`config.mk`:
```
export PLATFORM = asap7
export DESIGN_NAME = sysid_regs_flat
export DESIGN_NICKNAME = d
export VERILOG_FILES = /design/src/rtl/sysid_regs_pkg.sv /design/src/rtl/sysid_regs_if.sv /design/src/rtl/sysid_uptime_counter.sv /design/src/rtl/sysid_regs.sv /design/src/flat_wrapper.sv
export SDC_FILE = /design/constraint.sdc
export NUM_CORES = 1
export LEC_CHECK = 0
export BUFFER_PORTS_ARGS = -buffer_cell BUFx3_ASAP7_75t_R
export CELL_PAD_IN_SITES_DETAIL_PLACEMENT = 1
export CELL_PAD_IN_SITES_GLOBAL_PLACEMENT = 1
export CORE_MARGIN = 1
export CORE_UTILIZATION = 46
export CORNER = TC
export CTS_BUF_LIST = BUFx8_ASAP7_75t_R
export DETAILED_ROUTE_END_ITERATION = 8
export HOLD_SLACK_MARGIN = 6.0
export MAX_ROUTING_LAYER = M5
export PLACE_DENSITY = 0.89
export SYNTH_ARGS = -nofsm -noshare
export SYNTH_HDL_FRONTEND = slang
export SYNTH_SLANG_ARGS = --single-unit
```
`constraint.sdc`:
```
# times in ps, capacitances in fF
create_clock -name clock -period 320 [get_ports clock]
set_clock_uncertainty 5 [all_clocks]
set_input_delay 32 -clock clock [delete_from_list [all_inputs] [get_ports clock]]
set_output_delay 32 -clock clock [all_outputs]
set_load 1 [all_outputs]
```
`src/rtl/sysid_regs_pkg.sv`:
```
// sysid_regs shared definitions.
// Register map, control bits and the read pipeline stage type.
package sysid_regs_pkg;

    localparam logic [2:0] ADDR_ID        = 3'd0;
    localparam logic [2:0] ADDR_TIMESTAMP = 3'd1;
    localparam logic [2:0] ADDR_VERSION   = 3'd2;
    localparam logic [2:0] ADDR_SCRATCH   = 3'd3;
    localparam logic [2:0] ADDR_UPTIME_LO = 3'd4;
    localparam logic [2:0] ADDR_UPTIME_HI = 3'd5;
    localparam logic [2:0] ADDR_CONTROL   = 3'd6;

    localparam int CTRL_CLEAR_BIT  = 0;
    localparam int CTRL_FREEZE_BIT = 1;

    typedef struct packed {
        logic        valid;
        logic [31:0] data;
    } rd_stage_t;

endpackage

```
`src/rtl/sysid_regs_if.sv`:
```
// Avalon-MM slave bundle for sysid_regs.
// Master drives requests, slave returns pipelined read data.
interface sysid_regs_if;

    logic [2:0]  address;
    logic        chipselect;
    logic        read;
    logic        write;
    logic [31:0] writedata;
    logic [3:0]  byteenable;
    logic [31:0] readdata;
    logic        readdatavalid;

    modport master (
        output address, chipselect, read, write,
        output writedata, byteenable,
        input  readdata, readdatavalid
    );

    modport slave (
        input  address, chipselect, read, write,
        input  writedata, byteenable,
        output readdata, readdatavalid
    );

endinterface

```
`src/rtl/sysid_uptime_counter.sv`:
```
// Free-running uptime counter with clear and freeze.
// Clear wins over freeze; the count wraps at full width.
module sysid_uptime_counter #(
    parameter int UPTIME_WIDTH = 64
) (
    input  logic                    clock,
    input  logic                    reset_n,
    input  logic                    i_clear,
    input  logic                    i_freeze,
    output logic [UPTIME_WIDTH-1:0] o_count
);

    localparam logic [UPTIME_WIDTH-1:0] ONE = UPTIME_WIDTH'(1);

    logic [UPTIME_WIDTH-1:0] r_count;

    // Count every cycle unless frozen; clear forces zero.
    always_ff @(posedge clock or negedge reset_n) begin
        if (!reset_n) begin
            r_count <= '0;
        end else if (i_clear) begin
            r_count <= '0;
        end else if (!i_freeze) begin
            r_count <= r_count + ONE;
        end
    end

    assign o_count = r_count;

endmodule

```
`src/rtl/sysid_regs.sv`:
```
// System-ID register slave: constants, scratch, uptime with
// snapshot shadow, and a fixed read-latency pipeline.
module sysid_regs
    import sysid_regs_pkg::*;
#(
    parameter logic [31:0] SYSTEM_ID    = 32'h0000_0000,
    parameter logic [31:0] TIMESTAMP    = 32'h0000_0000,
    parameter logic [31:0] VERSION      = 32'h0001_0000,
    parameter int          UPTIME_WIDTH = 64,
    parameter int          READ_LATENCY = 1
) (
    input  logic         clock,
    input  logic         reset_n,
    sysid_regs_if.slave  bus
);

    logic                    w_rd_acc;
    logic                    w_wr_acc;
    logic                    w_clear;
    logic [UPTIME_WIDTH-1:0] w_count;
    logic [31:0]             w_rdata;
    rd_stage_t               w_stage0;
    rd_stage_t               w_last;

    logic [31:0] r_scratch;
    logic        r_freeze;
    logic [31:0] r_shadow;
    logic [31:0] r_rdata;
    logic        r_rdv;

    // A write in the same cycle as a read wins; the read is dropped.
    assign w_wr_acc = bus.chipselect & bus.write;
    assign w_rd_acc = bus.chipselect & bus.read & ~bus.write;

    assign w_clear = w_wr_acc
                   & (bus.address == ADDR_CONTROL)
                   & bus.writedata[CTRL_CLEAR_BIT];

    sysid_uptime_counter #(
        .UPTIME_WIDTH (UPTIME_WIDTH)
    ) u_cnt (
        .clock    (clock),
        .reset_n  (reset_n),
        .i_clear  (w_clear),
        .i_freeze (r_freeze),
        .o_count  (w_count)
    );

    // Read mux, sampled at acceptance.
    always_comb begin
        w_rdata = '0;
        unique case (bus.address)
            ADDR_ID:        w_rdata = SYSTEM_ID;
            ADDR_TIMESTAMP: w_rdata = TIMESTAMP;
            ADDR_VERSION:   w_rdata = VERSION;
            ADDR_SCRATCH:   w_rdata = r_scratch;
            ADDR_UPTIME_LO: w_rdata = w_count[31:0];
            ADDR_UPTIME_HI: w_rdata = r_shadow;
            ADDR_CONTROL:   begin
                w_rdata = '0;
                w_rdata[CTRL_FREEZE_BIT] = r_freeze;
            end
            default:        w_rdata = '0;
        endcase
    end

    // SCRATCH byte lanes and the CONTROL freeze bit.
    always_ff @(posedge clock or negedge reset_n) begin
        if (!reset_n) begin
            r_scratch <= '0;
            r_freeze  <= 1'b0;
        end else if (w_wr_acc) begin
            if (bus.address == ADDR_SCRATCH) begin
                for (int i = 0; i < 4; i++) begin
                    if (bus.byteenable[i]) begin
                        r_scratch[8*i +: 8] <= bus.writedata[8*i +: 8];
                    end
                end
            end
            if (bus.address == ADDR_CONTROL) begin
                r_freeze <= bus.writedata[CTRL_FREEZE_BIT];
            end
        end
    end

    // Reading UPTIME_LO latches the upper count bits for UPTIME_HI.
    always_ff @(posedge clock or negedge reset_n) begin
        if (!reset_n) begin
            r_shadow <= '0;
        end else if (w_rd_acc && bus.address == ADDR_UPTIME_LO) begin
            r_shadow <= 32'(w_count >> 32);
        end
    end

    assign w_stage0 = '{valid: w_rd_acc, data: w_rdata};

    generate
        if (READ_LATENCY == 2) begin : g_lat2
            rd_stage_t r_stage;

            // Extra delay stage for two-cycle latency.
            always_ff @(posedge clock or negedge reset_n) begin
                if (!reset_n) begin
                    r_stage <= '0;
                end else begin
                    r_stage <= w_stage0;
                end
            end

            assign w_last = r_stage;
        end else begin : g_lat1
            assign w_last = w_stage0;
        end
    endgenerate

    // Output stage: valid pulses once, data holds between reads.
    always_ff @(posedge clock or negedge reset_n) begin
        if (!reset_n) begin
            r_rdv   <= 1'b0;
            r_rdata <= '0;
        end else begin
            r_rdv <= w_last.valid;
            if (w_last.valid) begin
                r_rdata <= w_last.data;
            end
        end
    end

    assign bus.readdata      = r_rdata;
    assign bus.readdatavalid = r_rdv;

endmodule

```
`src/flat_wrapper.sv`:
```
// flat-port wrapper written by rule: the top's interface ports become plain ports
module sysid_regs_flat import sysid_regs_pkg::*;
#(
    parameter logic [31:0] SYSTEM_ID    = 32'h0000_0000,
    parameter logic [31:0] TIMESTAMP    = 32'h0000_0000,
    parameter logic [31:0] VERSION      = 32'h0001_0000,
    parameter int          UPTIME_WIDTH = 64,
    parameter int          READ_LATENCY = 1
)
  (clock, reset_n, bus_address, bus_chipselect, bus_read, bus_write, bus_writedata, bus_byteenable, bus_readdata, bus_readdatavalid);
  sysid_regs_if bus_i ();
  input  logic clock;
  input  logic reset_n;
  input wire logic [$bits(bus_i.address)-1:0] bus_address;
  input wire logic [$bits(bus_i.chipselect)-1:0] bus_chipselect;
  input wire logic [$bits(bus_i.read)-1:0] bus_read;
  input wire logic [$bits(bus_i.write)-1:0] bus_write;
  input wire logic [$bits(bus_i.writedata)-1:0] bus_writedata;
  input wire logic [$bits(bus_i.byteenable)-1:0] bus_byteenable;
  output wire logic [$bits(bus_i.readdata)-1:0] bus_readdata;
  output wire logic [$bits(bus_i.readdatavalid)-1:0] bus_readdatavalid;
  assign bus_i.address = bus_address;
  assign bus_i.chipselect = bus_chipselect;
  assign bus_i.read = bus_read;
  assign bus_i.write = bus_write;
  assign bus_i.writedata = bus_writedata;
  assign bus_i.byteenable = bus_byteenable;
  assign bus_readdata = bus_i.readdata;
  assign bus_readdatavalid = bus_i.readdatavalid;
  sysid_regs #(.SYSTEM_ID(SYSTEM_ID), .TIMESTAMP(TIMESTAMP), .VERSION(VERSION), .UPTIME_WIDTH(UPTIME_WIDTH), .READ_LATENCY(READ_LATENCY)) u_core (.clock(clock), .reset_n(reset_n), .bus(bus_i));
endmodule
```
Yosys cells after proc, flatten, opt, wreduce, memory -nomap -nowiden
Cells that the tools add are included.
{ "totals": {"register_bits": 162} }
{ "classes": {"addsub": 1, "n_eq_ne": 6, "n_mux": 3, "bitwise_logic": 6, "n_reduce_logical": 6} }
{ "op_table": {"columns": ["operator", "n"], "rows": [
  ["one-hot mux 32 bit (5 select lines)", 1],
  ["two-way mux 64 bit", 2],
  ["adder 64 x 1 -> 64 bit, second input constant", 1],
  ["AND reduction 3 bit", 4],
  ["== test 3 bit, second input constant", 3],
  ["== test 3 x 2 -> 1 bit, second input constant", 2],
  ["bitwise AND 1 bit", 5],
  ["inequality test 2 bit, second input constant", 1],
  ["AND reduction 2 bit", 1],
  ["logical AND 1 bit", 1],
  ["inverter 1 bit", 1]
]} }

Longest topological paths before layout
{ "depth": {"word_depth": 4, "ltp_mapped": 7} }

Hierarchy
A second synthesis with hierarchy kept.
{ "unflattened": {"hier_cells": 894, "hier_area_um2": 131.628} }
{ "by_module_without_submodules": {"columns": ["mod", "n_inst", "cells_per_inst", "area_per_inst_um2", "seq_area_each_um2"], "rows": [
  ["sysid_regs", 1, 486, 74.650, 37.150],
  ["sysid_uptime_counter", 1, 408, 56.979, 24.261]
]} }

Worst setup path after synthesis
OpenSTA, ideal clock, no wires.
{ "synth_timing": {"path_kind": "reg-to-reg", "start": "register u_core.u_cnt.r_count[11], in the netlist u_core.u_cnt.o_count[11]", "end": "register u_core.u_cnt.r_count[34], in the netlist u_core.u_cnt.o_count[34]", "setup_ps": 18.8, "t_arrival_ps": 309.4, "required_time_ps": 296.2, "path_slack_ps": -13.2, "stages_incl_launch_ff": 7, "path_buffers": 1, "synth_period_minus_slack_ps": 333.2, "cell_sequence": "DFFASRHQNx1 > OR4x1 > OR4x1 > OR3x1 > BUFx3 > XOR2x2 > AND2x2"} }
{ "synth_between": {"elab_chain_cells": 3} }
{ "synth_rtl": {"columns": ["item", "line_no", "source"], "rows": [
  ["start, declared", "sysid_uptime_counter.sv:15", "logic [UPTIME_WIDTH-1:0] r_count;"],
  ["start signal, assigned", "sysid_uptime_counter.sv:24", "r_count <= r_count + ONE;"],
  ["adder 64 x 1 -> 64 bit", "sysid_uptime_counter.sv:24", null],
  ["two-way mux 64 bit", "sysid_uptime_counter.sv:23", "end else if (!i_freeze) begin"],
  ["two-way mux 64 bit", "sysid_uptime_counter.sv:21", "end else if (i_clear) begin"]
]} }
Every way passes these cells. The select of a mux whose other input is x is not followed.
A chain may end at the register's enable or synchronous reset.

Worst setup path in the final report
{ "layout_timing": {"start": "register u_core.u_cnt.r_count[24], in the netlist u_core.u_cnt.o_count[24]", "end": "register u_core.u_cnt.r_count[34], in the netlist u_core.u_cnt.o_count[34]"} }
The elaborated chain is that of the path after synthesis.

==> run summary <==
## Timing
* Finish-stage setup viols: 27
* worst relative slew slack: 0.392
* post-route clock period utilization: 1.04
* post-route setup slack: -12.6 ps
* Least-Margin Pin Slew: 195 ps
* setup repair after global routing missed its margin: true
* Min Clock Period, post-route: 333 ps
* Fmax: 3010 MHz
* count of final hold-check violations: 0
* max-slew violation count: 0

## Layout
* number of inserted diodes: 0
* count of filler cells inserted in the layout: 1898
* NumNets Final: 1310
* Layout Cell Area excl Fill: 165 sq um
* layout cell share with drive strength beyond 1: 0.379
* Area growth, synth to finish: 28.5%

## Floorplan
* total I/O pin count: 77
* die outline area: 351 sq um
* die boundary width: 18.7 um
* Core ar.: 275 sq um
* # rows: 61
* starting density of the core: 0.468
* height of the die: 18.7 um

## Clocking
* Inserted Clock Buffers: 17
* CTS sink count: 162
* insertion delay of the later-clocked pin in the worst-skew pair: 72 ps
* cell at the root of the clock tree: BUFx8
* Max clock buf depth: 2
* number of H-tree levels: 4
* clock slew at the register clock pins of the worst setup and hold paths: 19 ps
* TritonCTS clock tree: built

## Global route
* global-route wire length before repair: 6.31 mm
* total routing resource utilization after global routing: 0.194
* GRT overflow: 0
* maximum number of pins on one net before global-route repair: 57
* number of global-route vias before repair: 10249

## Synthesis
* Syn Inst Count: 842
* synthesized-area fraction occupied by and/or/nand/nor cells: 0.257
* area of the mapped netlist: 129 sq um
* Avg Cell Area, Syn: 0.153 sq um
* fraction of the mapped netlist area in compound gates: 0.183
* Seq cells post-synth: 162
* Unique masters post-synth: 37
* main combinational cell family by area after synthesis: simple AND/OR/NAND/NOR gates
* post-synthesis sequential area ratio: 0.477
* adder and majority gate portion of the synthesized area: 0
* parity-gate share of the synthesized area counting xor and xnor cells: 0.0312
* count of synthesis-stage warnings from yosys: 1

## Hold path
* worst min-delay path class: in -> async

## Pwr
* overall power after layout: 0.00157 W
* Leakage Power: 134 nW
* power per cell area: 9480 nW/um^2
* highest ir drop seen on vdd: 8.20 mV

## Place
* Port Buf Inserts: 76
* DPL Wire Length: 2.56 mm
* worst slack at placement: -0.609 ps
* total cell area at the placement stage: 152 sq um
* Placer Congestion: 0.679

## Status
* status: finished with violations
* violated checks: negative setup slack

## Drt
* routed via count: 11948
* DRC violation count after routing: 0
* detailed-route vias per instance: 8.53
* number of routed nets with antenna violations: 0
* 1st-iter DRT viols: 348
* Detailed Route WL: 4.83 mm
* Routed wire per std cell: 3.45 um
* first-pass iteration count of the detailed router: 6

## Critical path
* number of cells traversed by the worst register-to-register path: 5
* category of the worst setup path launch point: flop
* CP required: 363 ps
* Critical Path Source: u_core.u_cnt.o_count[24]
* critical path start-end classification: reg -> reg
* kind of end point of the critical path: flop
* largest fanout of any net on the critical path: 7
* launch point of the worst reg-to-reg path: u_core.u_cnt.o_count[24]
* arrival time of data at the critical path endpoint: 376 ps

## Flow run
* Max Cap Viol: 0

[area by class of cell]
cell class | instances | area [sq um] | share of cell area
clock buffers | 20 | 3.50 | 0.0212
clock inverters | 11 | 0.773 | 0.00467
inverters | 53 | 2.33 | 0.0141
multi-input cells | 573 | 60.9 | 0.369
flip-flops and latches | 162 | 61.4 | 0.372
well taps | 122 | 3.56 | 0.0215
tie cells | 162 | 7.09 | 0.0429
repair buffers | 297 | 25.7 | 0.155
[power breakdown]
part,internal [W],switching [W]
logic,0.000211,0.000207
clock network,0.000223,0.000238
registers,0.000592,0.0000954
total,0.00103,0.000541
[kinds of logic after synthesis]
family                 Yosys count
AO/OA/AOI/OAI                  196
XOR/XNOR                        25
buffers and inverters          106
flip-flops                     162
other                            1
AND/OR/NAND/NOR                352
[registers in the layout, indices dropped and copies added (netlist names)]
| register | flops |
|---|---|
| u_core.u_cnt.o_count | 64 |
| u_core.bus.readdata | 32 |
| u_core.r_scratch | 32 |
| u_core.r_shadow | 32 |
| u_core.bus.readdatavalid | 1 |
| u_core.r_freeze | 1 |
[layer usage]
layer | track usage | wire length (um) | vias up
M7 | - | 0 | -
M6 | - | 0 | 0
M3 | 0.332 | 2590 | 1459
M1 | - | - | 3710
M4 | 0.0449 | 712 | 183
M5 | 0.0339 | 176 | 0
M2 | 0.310 | 1350 | 6596
[cells in the mapped netlist]
master / number / share of area
AND2x2: 63 / 0.043
AND2x4: 1 / 0.0011
AND3x1: 39 / 0.027
AND3x2: 4 / 0.0032
AND4x1: 5 / 0.0040
AND5x1: 3 / 0.0027
AO21x1: 54 / 0.037
AO221x1: 2 / 0.0023
AO22x1: 1 / 0.0010
AO31x2: 4 / 0.0073
AOI211x1: 3 / 0.0041
AOI21x1: 41 / 0.037
BUFx2: 45 / 0.025
BUFx3: 4 / 0.0027
BUFx4f: 1 / 0.00091
BUFx6f: 3 / 0.0034
DFFASRHQNx1: 162 / 0.48
INVx1: 53 / 0.018
NAND2x1: 13 / 0.0088
NAND3x1: 3 / 0.0037
NOR2x1: 51 / 0.035
NOR3x1: 4 / 0.0050
OA211x2: 1 / 0.00091
OA21x2: 15 / 0.012
OA222x2: 12 / 0.016
OA22x2: 1 / 0.0011
OA31x2: 1 / 0.0017
OAI21x1: 27 / 0.024
OAI22x1: 34 / 0.039
OR2x2: 23 / 0.016
OR3x1: 60 / 0.041
OR4x1: 64 / 0.051
OR5x1: 17 / 0.015
OR5x2: 2 / 0.0020
TIEHIx1: 1 / 0.00034
XNOR2x2: 7 / 0.0087
XOR2x2: 18 / 0.022
[critical path, stage by stage (launching register included)]
cell         delay (ps)
DFFASRHQNx1          73
OR5x1                66
OR4x1                46
OR3x2                52
XOR2x2               42
AND2x2               22
[metrics by stage]
stage,hold WS (ps),utilization,setup TNS [ps],cells
2_1_floorplan,5.84,-,-12.5,1003
3_3_place_gp,48.8,0.554,0,1259
3_5_place_dp,47.6,0.554,-0.953,1259
4_1_cts,11.1,0.589,-1.41,1364
5_1_grt,8.29,0.601,-125,1400
6_report,10.0,0.601,-120,1400
[cells in the final DEF (no fill, tap or decap), drive strengths merged]
cell type / count
XOR2: 18
OA21: 15
XNOR2: 7
AOI21: 41
OAI21: 27
OR2: 23
AND4: 5
AND3: 43
BUF: 317
AO21: 54
OA31: 1
NOR3: 4
OA211: 1
INV: 64
DFFASRHQN: 162
TIEHI: 162
AOI211: 3
NAND3: 3
OR3: 60
NOR2: 51
OAI22: 34
AND5: 3
AO31: 4
OA22: 1
AND2: 64
OR4: 64
OR5: 19
NAND2: 13
OA222: 12
AO22: 1
AO221: 2
[timing repair]
item,CTS,global route
setup buffers,5,36
gates resized for setup,3,5
hold buffers,69,0
pin swaps,0,30
setup endpoints to repair,8,28
hold endpoints to repair,76,0
[final timing paths]
check | slack [ps] | endpoint
min reg2reg | 54 | u_core.r_shadow[16]
min | 10 | u_core.r_shadow[12]
max reg2reg | -13 | u_core.u_cnt.o_count[34]
min in group clock | 10 | u_core.r_scratch[24]
max in group asynchronous | 214 | u_core.r_scratch[31]
max | -13 | u_core.u_cnt.o_count[34]
No activity file was read; power rests on OpenSTA's default activity.
